<file path="src/rtl/mips_run_ctrl.sv">
// Run-control and completion monitor for the single-cycle MIPS core: reset
// sequencing, free-run/single-step clock enable, cycle counting and pass/fail/timeout.
module mips_run_ctrl #(
   parameter int                  RESET_CYCLES = 2,
   parameter int                  CYCLE_W      = 32,
   parameter int                  MAX_CYCLES   = 0,
   parameter int                  ADDR_W       = 32,
   parameter int                  DATA_W       = 32,
   parameter logic [ADDR_W-1:0]   DONE_ADDR    = 84,
   parameter logic [DATA_W-1:0]   DONE_DATA    = 7
) (
   input  logic               clk,
   input  logic               reset,
   input  logic               step_mode,
   input  logic               step,
   input  logic               memwrite,
   input  logic [ADDR_W-1:0]  dataadr,
   input  logic [DATA_W-1:0]  writedata,
   output logic               cpu_reset,
   output logic               cpu_en,
   output logic [CYCLE_W-1:0] cycles,
   output logic [1:0]         state,
   output logic               pass,
   output logic               fail,
   output logic               timeout
);

   typedef enum logic [1:0] {
      ST_RST  = 2'd0,
      ST_RUN  = 2'd1,
      ST_STEP = 2'd2,
      ST_DONE = 2'd3
   } state_t;

   localparam int                 RC_W       = (RESET_CYCLES > 1) ? $clog2(RESET_CYCLES) : 1;
   localparam logic [RC_W-1:0]    RC_LAST    = RC_W'(RESET_CYCLES - 1);
   localparam bit                 TIMEOUT_EN = (MAX_CYCLES != 0);
   localparam logic [CYCLE_W-1:0] MAX_C      = CYCLE_W'(MAX_CYCLES);

   state_t             state_q, state_d;
   logic [RC_W-1:0]    rst_cnt_q, rst_cnt_d;
   logic               cpu_reset_q, cpu_reset_d;
   logic [CYCLE_W-1:0] cycles_q, cycles_d;
   logic               pass_q, pass_d;
   logic               fail_q, fail_d;
   logic               timeout_q, timeout_d;

   logic run_en;
   logic cnt_inc;
   logic done_hit;
   logic limit_hit;

   always_comb begin
      // NOTE: every signal gets a default first so no path leaves one unassigned (no latches).
      state_d     = state_q;
      rst_cnt_d   = rst_cnt_q;
      cpu_reset_d = cpu_reset_q;
      cycles_d    = cycles_q;
      pass_d      = pass_q;
      fail_d      = fail_q;
      timeout_d   = timeout_q;

      run_en    = (state_q == ST_RUN) || ((state_q == ST_STEP) && step);
      cnt_inc   = run_en && (cycles_q != '1);
      done_hit  = run_en && memwrite && (dataadr == DONE_ADDR);

      if (cnt_inc) begin
         cycles_d = cycles_q + CYCLE_W'(1);
      end

      // Timeout fires only on the increment that lands exactly on the limit.
      limit_hit = TIMEOUT_EN && cnt_inc && (cycles_d == MAX_C);

      case (state_q)
         ST_RST: begin
            if (rst_cnt_q == RC_LAST) begin
               cpu_reset_d = 1'b0;
               state_d     = step_mode ? ST_STEP : ST_RUN;
            end else begin
               rst_cnt_d = rst_cnt_q + RC_W'(1);
            end
         end
         ST_RUN, ST_STEP: begin
            if (done_hit) begin
               pass_d  = (writedata == DONE_DATA);
               fail_d  = (writedata != DONE_DATA);
               state_d = ST_DONE;
            end else if (limit_hit) begin
               timeout_d = 1'b1;
               state_d   = ST_DONE;
            end else begin
               state_d = step_mode ? ST_STEP : ST_RUN;
            end
         end
         default: begin
            cpu_reset_d = 1'b0;
         end
      endcase
   end

   // NOTE: sequential state uses non-blocking assignments so all flops update together.
   always_ff @(posedge clk or posedge reset) begin
      if (reset) begin
         state_q     <= ST_RST;
         rst_cnt_q   <= '0;
         cpu_reset_q <= 1'b1;
         cycles_q    <= '0;
         pass_q      <= 1'b0;
         fail_q      <= 1'b0;
         timeout_q   <= 1'b0;
      end else begin
         state_q     <= state_d;
         rst_cnt_q   <= rst_cnt_d;
         cpu_reset_q <= cpu_reset_d;
         cycles_q    <= cycles_d;
         pass_q      <= pass_d;
         fail_q      <= fail_d;
         timeout_q   <= timeout_d;
      end
   end

   assign cpu_reset = cpu_reset_q;
   assign cpu_en    = run_en;
   assign cycles    = cycles_q;
   assign state     = state_q;
   assign pass      = pass_q;
   assign fail      = fail_q;
   assign timeout   = timeout_q;

endmodule

</file>
<file path="config.mk">
export PLATFORM = ihp-sg13g2
export DESIGN_NAME = mips_run_ctrl
export DESIGN_NICKNAME = d
export VERILOG_FILES = /design/src/rtl/mips_run_ctrl.sv
export SDC_FILE = /design/constraint.sdc
export NUM_CORES = 1
export LEC_CHECK = 0
export BUFFER_PORTS_ARGS = -buffer_cell sg13g2_buf_2
export CORE_UTILIZATION = 43
export CTS_CLUSTER_SIZE = 7
export DETAILED_ROUTE_END_ITERATION = 10
export PLACE_DENSITY_LB_ADDON = 0.08
export SYNTH_ARGS = -nofsm -noshare
export SYNTH_HDL_FRONTEND = slang
export SYNTH_SLANG_ARGS = --single-unit
</file>
<file path="constraint.sdc">
create_clock -name clk -period 1.3 [get_ports clk]
set_input_delay 0.13 -clock clk [delete_from_list [all_inputs] [get_ports clk]]
set_output_delay 0.13 -clock clk [all_outputs]
set_load 0.05 [all_outputs]
</file>
==> flow_summary.ini, run 1 <==
[status]
outcome = finished clean

[drt]
wl_metal4_um = 139
drtIter0Drc = 79
vias_per_cell = 5.266
post-route-drc-count = 0
drt-metal2-wl_mm = 4.620
top_layer_used = Metal4
wl_metal3_mm = 3.806
routed-via-count = 1996
firstDrtPassIters = 4
drt-total-wl_mm = 8.565
ant_nets = 0
wl_per_cell_um = 22.60

[power_and_ir_drop]
intPower_uw = 2080
switching_share = 0.1875
power_frac_comb = 0.127
p_sw_uw = 480.2
power.share.sequential = 0.657
clkPwrFrac = 0.216
ir_worst_vdd_mv = 5.640
p_per_area_mw_per_mm2 = 491.0
p_leak_uw = 0.2166

[sta]
tns_ns = 0
worst_slack_ns = 0.03877
period_share = 0.9702
drv_slew = 0
drv_fanout = 0
final.setup_skew_ns = 0.005671
min_period_ns = 1.261
worstMarginPinSlew_ns = 0.2139
slew_headroom = 0.9147
setup_viol_count_final = 0
final-hold-violation-count = 0
rsz0062_at_grt = yes
fmax_ghz = 0.7929

[synth]
ys_top_cells_by_area = dfrbpq_1, xnor2_1, nand4_1
yosysTopAreaCell = dfrbpq_1
yosysSeqAreaShare = 0.5079
syn-num-nets = 279
synth_area_mm2 = 0.003665
ys_warn_count = 1
synth_top_area_share = 0.5079
synth_cell_types = 31
synth_flop_cell = dfrbpq_1
syn_inst = 210
ys_seq_elements = 38
syn_avg_cell_area_um2 = 17.45

[clock_network]
cts-root-buf = buf_4
numCtsBuffers = 9
max-clock-path-buffers = 2
cts_tree = done
cts.clk_slew.worst_paths_ns = 0.04
clk_latency_ns = 0.23
clock-sinks = 38
cts_htree_levels = 3
cts_hold_buf = 0

[worst_setup_path]
startpoint_type = register
end_kind = register
path_max_fanout = 4
critPathRequiredTime_ns = 1.40
cp.arrival_ns = 1.37
reg2reg_slack_ns = 0.04
crit_type = reg -> reg

[die]
chipHeight_um = 127.3
core.rowCount = 24
core_area_mm2 = 0.008317
chipWidth_um = 127.3
start_util = 0.4407
dieArea_mm2 = 0.01621
taps = 0
top_level_ports = 108

[finish]
diodes = 0
syn2layout_area_growth_pct = 42.28
nets = 445
drive_gt1_frac = 0.4142

[flow_run]
max_cap_viol_count = 0

[grt]
overflow = 0
grt_first_pass_wirelength_mm = 12.82
grt_pass1_vias = 2084
antenna_found_initial = 0
track_usage = 0.07277
grt_max_degree = 9

[place]
gp_congestion = 0.5904
post-place-ws_ns = -0.02400
dpl.hpwl_mm = 7.076
port-buffer-count = 106

[worst_hold_path]
hp-class = in -> reg
-- cell type report --
cell class	instances	area (µm²)
fillers	472	3103
flip-flops and latches	38	1898
multi-input cells	158	1727
repair buffers	158	1363
clock buffers	12	152.4
inverters	10	56.25
clock inverters	2	10.89
tie cells	1	7.258
-- layer usage --
| metal | vias up | global-route usage |
|---|---|---|
| Metal5 | - | 0 |
| Metal4 | 0 | 0.002069 |
| Metal3 | 27 | 0.1179 |
| Metal2 | 847 | 0.1782 |
| Metal1 | 1122 | - |
-- synthesized netlist by cell type (3+ instances only) --
cell type / instances
a21oi_1: 9
and2_1: 5
and3_1: 3
dfrbpq_1: 38
inv_1: 10
mux2_1: 7
nand2_1: 16
nand2b_1: 3
nand3_1: 14
nand4_1: 16
nor2_1: 12
nor2b_1: 9
nor3_1: 4
nor4_1: 16
o21ai_1: 7
or4_1: 3
xnor2_1: 16
xor2_1: 3
-- registers in the layout (all words and copies together), names as in the netlist --
| register | count |
|---|---|
| fail | 1 |
| cpu_reset | 1 |
| state | 2 |
| rst_cnt_q | 1 |
| pass | 1 |
| cycles | 32 |
-- critical path, cell delays in order (launching register included) --
cell and delay (ns):
dfrbpq_2 0.20, and3_1 0.13, nand4_1 0.15, buf_2 0.14, buf_1 0.09, or4_1 0.25, nand3_1 0.09, xnor2_1 0.09
-- stage by stage --
step             util  power, µW  instances  cell area (µm²)  hold slack (ns)
2_1_floorplan       -       1871        210             3703           0.2585
3_3_place_gp   0.5890       2014        349             4899           0.2737
3_5_place_dp   0.5890       2019        349             4899           0.2775
4_1_cts        0.6108       2565        364             5080           0.1232
5_1_grt        0.6270       2646        379             5215           0.1202
6_report       0.6270       2561        379             5215           0.1282
-- kinds of logic after synthesis --
logic type,count (synthesis),synth area share
and+or+nand+nor,114,0.3099
DFF,38,0.5079
xor gates and xnor gates,19,0.07525
AOI/OAI and AO/OA,18,0.04703
buffers and inverters,13,0.02327
muxes,7,0.03465
other,1,0.001980
-- worst paths after layout --
kind,end,cells past startpoint,from
min in group asynchronous,cycles[31],2,reset
setup reg to reg,cycles[9],7,cycles[15]
max in group asynchronous,cycles[11],4,reset
setup / recovery,cycles[9],7,cycles[15]
hold / removal,state[1],3,step_mode
hold reg to reg,cycles[24],1,cycles[24]
-- placed cells by master (no fill, tap or decap), types with 12 or more instances in the layout --
cell,synthesis,routed
nand2_1,16,15
xnor2_1,16,16
buf_2,1,115
nor2_1,12,12
nand3_1,14,14
buf_1,1,45
nor4_1,16,15
dfrbpq_1,38,18
nand4_1,16,16
dfrbpq_2,0,20
-- power groups by stage --
stage	sequential [µW]	combinational, µW	clock [µW]
floorplan	1810	55.6	0
global placement	1700	310	0
detailed placement	1710	313	0
CTS	1690	314	564
global route	1690	351	610
finish	1680	326	553
-- what timing repair did --
item | 4_1_cts | 5_1_grt
setup buffers | 1 | 15
endpoints found under the setup margin | 3 | 14
pin swaps | 2 | 11
gates resized for setup | 4 | 8
endpoints found under the hold margin | 0 | 0
No activity file was read; power rests on OpenSTA's default activity.
==> run 2, diff against run 1 <==
- CORE_ASPECT_RATIO: not set -> 0.9
==> flow_summary.ini, run 2 (synthesis results as in run 1) <==
[sta]
rsz0062_at_grt = yes
slew_headroom = 0.9076
drv_slew = 0
min_period_ns = 1.288
drv_fanout = 0
final-hold-violation-count = 0
fmax_ghz = 0.7764
worst_slack_ns = 0.01195
setup_viol_count_final = 0
worstMarginPinSlew_ns = 0.2316
period_share = 0.9908
final.setup_skew_ns = 0.004336

[worst_setup_path]
reg2reg_from = cycles[9]
critPathRequiredTime_ns = 1.41
startpoint_type = register
worstSetupEndpoint = cycles[30]
crit_type = reg -> reg
end_kind = register
regToRegEndpoint = cycles[30]
critPathLaunch = cycles[9]
r2r_cells = 6
path_max_fanout = 4
reg2reg_slack_ns = 0.01
cp.arrival_ns = 1.40

[die]
taps = 0
dieArea_mm2 = 0.01622
core.rowCount = 22
chipHeight_um = 122.6
top_level_ports = 108
core_area_mm2 = 0.008063
start_util = 0.4545
chipWidth_um = 132.3

[power_and_ir_drop]
p_leak_uw = 0.2056
intPower_uw = 2097
p_sw_uw = 483.1
clkPwrFrac = 0.220
power_frac_comb = 0.130
power.share.sequential = 0.650
power.total_uw = 2580
switching_share = 0.1872
p_per_area_mw_per_mm2 = 500.2
ir_worst_vdd_mv = 7.951

[drt]
drt-total-wl_mm = 8.849
drtIter0Drc = 73
wl_metal3_mm = 3.490
drt-metal2-wl_mm = 5.304
vias_per_cell = 5.396
routed-via-count = 2002
top_layer_used = Metal4
wl_metal4_um = 54
post-route-drc-count = 0
ant_nets = 0
wl_per_cell_um = 23.85
firstDrtPassIters = 4

[finish]
syn2layout_area_growth_pct = 40.74
layout_common_cells = buf_2, buf_1, dfrbpq_2
drive_gt1_frac = 0.4097
mostFrequentLayoutCell = buf_2
diodes = 0
nets = 435
largest_reg_flops = 32

[grt]
overflow = 0
track_usage = 0.07351
grt_pass1_vias = 2091
antenna_found_initial = 0
grt_max_degree = 9
grt_first_pass_wirelength_mm = 13.51

[place]
gp_congestion = 0.5077
dpl.hpwl_mm = 7.488
post-place-ws_ns = 0.02488
port-buffer-count = 106

[clock_network]
max-clock-path-buffers = 2
cts.clk_slew.worst_paths_ns = 0.04
clock-sinks = 38
cts-root-buf = buf_4
numCtsBuffers = 9
cts_tree = done
clk_latency_ns = 0.23
cts_htree_levels = 3

[worst_hold_path]
hp-class = in -> reg

[status]
outcome = finished clean

[flow_run]
max_cap_viol_count = 0
run 2: how the worst min path moves through the flow:
stage / start / end / cells after the start / slack [ns]
after CTS: step_mode / state[1] / 3 / 0.11
after floorplan: step_mode / state[1] / 2 / 0.26
after global routing: step_mode / state[1] / 3 / 0.11
after global placement: cycles[15] / cycles[15] / 1 / 0.28
after detailed placement: cycles[15] / cycles[15] / 1 / 0.27
final: step_mode / state[1] / 3 / 0.12
run 2: per-layer routing:
| layer | track usage | vias to the layer above |
|---|---|---|
| Metal5 | 0 | - |
| Metal4 | 0 | 0 |
| Metal3 | 0.1118 | 16 |
| Metal2 | 0.1912 | 878 |
| Metal1 | - | 1108 |
run 2: area by class of cell:
| cell class | instances | area (µm²) |
|---|---|---|
| Fill cell | 446 | 2905 |
| Inverter | 10 | 56.25 |
| Timing Repair Buffer | 148 | 1285 |
| Clock inverter | 2 | 10.89 |
| Clock buffer | 14 | 166.9 |
| Sequential cell | 38 | 1898 |
| Tie cell | 1 | 7.258 |
| Multi-Input combinational cell | 158 | 1735 |
run 2: worst max-delay path: stages, from the launching register on:
cell      delay (ns)
dfrbpq_2        0.20
and4_2          0.21
buf_1           0.09
nand2_2         0.08
nor4_2          0.20
and4_1          0.23
mux2_1          0.17
run 2: what timing repair did:
item	4_1_cts	5_1_grt
hold buffers	0	0
setup buffers	0	6
endpoints found under the setup margin	0	15
resized for setup	0	5
run 2: metrics by stage:
step / cells / utilization / cell area (µm²) / hold WS, ns / TNS (ns)
2_1_floorplan: 210 / - / 3703 / 0.2585 / -0.2152
3_3_place_gp: 349 / 0.6091 / 4912 / 0.2759 / 0
3_5_place_dp: 349 / 0.6091 / 4912 / 0.2723 / 0
4_1_cts: 365 / 0.6312 / 5089 / 0.1102 / 0
5_1_grt: 371 / 0.6397 / 5158 / 0.1114 / -0.2225
6_report: 371 / 0.6397 / 5158 / 0.1209 / 0
run 2: power by group through the flow:
stage / sequential [µW] / clock [µW] / combinational [µW]
6_report: 1680 / 568 / 335
5_1_grt: 1680 / 630 / 362
4_1_cts: 1680 / 581 / 340
3_5_place_dp: 1700 / 0 / 338
3_3_place_gp: 1690 / 0 / 334
2_1_floorplan: 1810 / 0 / 55.6
==> run 3, diff against run 2 <==
- REMOVE_ABC_BUFFERS: not set -> 1
==> flow_summary.ini, run 3 (synthesis results as in run 1) <==
[status]
outcome = finished clean

[sta]
min_period_ns = 1.286
rsz0062_at_grt = yes
final.setup_skew_ns = 0.004343
drv_slew = 0
period_share = 0.9893
hold_ws_ns = 0.1333
slew_headroom = 0.9067
setup_viol_count_final = 0
worstMarginPinSlew_ns = 0.2340
fmax_ghz = 0.7776
final-hold-violation-count = 0
drv_fanout = 0

[drt]
post-route-drc-count = 0
drt-total-wl_mm = 8.964
vias_per_cell = 5.441
ant_nets = 0
routed-via-count = 2024
drtIter0Drc = 68
firstDrtPassIters = 4
wl_per_cell_um = 24.10

[worst_setup_path]
cp.arrival_ns = 1.38
crit_type = reg -> reg
path_max_fanout = 5
end_kind = register
critPathRequiredTime_ns = 1.40
startpoint_type = register
r2r_cells = 6

[finish]
ff_latch_area_mm2 = 0.001869
final_design_area_no_fill_mm2 = 0.005144
diodes = 0
largest_reg_flops = 32
fin_cells = 372
n_fill_cell = 453
mostFrequentLayoutCell = buf_2
fin_util = 0.6379
multi_input_area_mm2 = 0.001738
syn2layout_area_growth_pct = 40.35
layout_common_cells = buf_2, buf_1, dfrbpq_1
nets = 441
drive_gt1_frac = 0.3790

[grt]
grt_max_degree = 9
grt_pass1_vias = 2132
track_usage = 0.07363
antenna_found_initial = 0
overflow = 0
grt_first_pass_wirelength_mm = 13.45

[die]
dieArea_mm2 = 0.01622
chipHeight_um = 122.6
top_level_ports = 108
chipWidth_um = 132.3
start_util = 0.4545
taps = 0
core.rowCount = 22
core_area_mm2 = 0.008063

[clock_network]
cts_tree = done
cts_htree_levels = 3
cts_hold_buf = 0
cts.clk_slew.worst_paths_ns = 0.04
clock-sinks = 38
cts-root-buf = buf_4
clk_latency_ns = 0.22
numCtsBuffers = 9
max-clock-path-buffers = 2

[worst_hold_path]
min_delay_path_depth = 3
hp-class = in -> reg

[power_and_ir_drop]
clkPwrFrac = 0.204
p_per_area_mw_per_mm2 = 489.5
power.share.sequential = 0.660
switching_share = 0.1885
power_frac_comb = 0.136
ir_worst_vdd_mv = 7.592
power.total_uw = 2518
intPower_uw = 2043
p_leak_uw = 0.2053
p_sw_uw = 474.7

[place]
port-buffer-count = 106
dpl.hpwl_mm = 7.296
placed_area_mm2 = 0.004864
dpl.cell_count = 349
gp_congestion = 0.6038

[flow_run]
max_cap_viol_count = 0
[run 3: path summary, 6_finish.rpt]
kind | start | endpoint | slack (ns)
worst max-delay path | cycles[9] | cycles[0] | 0.01
worst min-delay path | step_mode | state[1] | 0.13
worst max register to register | cycles[9] | cycles[0] | 0.01
worst min register to register | cycles[9] | cycles[9] | 0.30
max in group asynchronous | reset | cycles[14] | 0.63
min in group asynchronous | reset | state[1] | 0.24
[run 3: repair_timing]
item                       CTS  global route
gates resized for setup      3            13
setup endpoints to repair    1            20
pin swaps                    0            13
setup buffers                0            12
[run 3: final cells by class]
type	count	area share
tie cells	1	0.001411
repair buffers	154	0.2593
inverters	10	0.01058
clock buffers	9	0.02540
multi-input cells	158	0.3379
flip-flops and latches	38	0.3633
clock inverters	2	0.002116
[run 3: critical path: stages (launching register included)]
cell	delay, ns
dfrbpq_2	0.20
and4_2	0.21
nand4_1	0.19
or4_1	0.33
buf_1	0.11
nand2_2	0.04
xnor2_1	0.08
[run 3: power by group through the flow]
| stage | Sequential [µW] | Clock (µW) | Combinational, µW |
|---|---|---|---|
| floorplan | 1800 | 0 | 55.0 |
| global placement | 1680 | 0 | 330 |
| detailed placement | 1680 | 0 | 333 |
| CTS | 1660 | 526 | 335 |
| global route | 1670 | 576 | 368 |
| finish | 1660 | 514 | 343 |
[run 3: per-layer routing]
metal	GRT usage	vias up	routed length (µm)
Metal4	0	2	121
Metal5	0	-	6
Metal1	-	1115	-
Metal2	0.1836	878	5031
Metal3	0.1181	29	3804
[run 3: stage by stage]
step / TNS (ns) / setup WS [ns]
after floorplan: -4.268 / -0.2963
after global placement: 0 / 0.06510
after detailed placement: 0 / 0.02044
after CTS: 0 / 0.008025
after global routing: -0.5436 / -0.08725
final: 0 / 0.01393
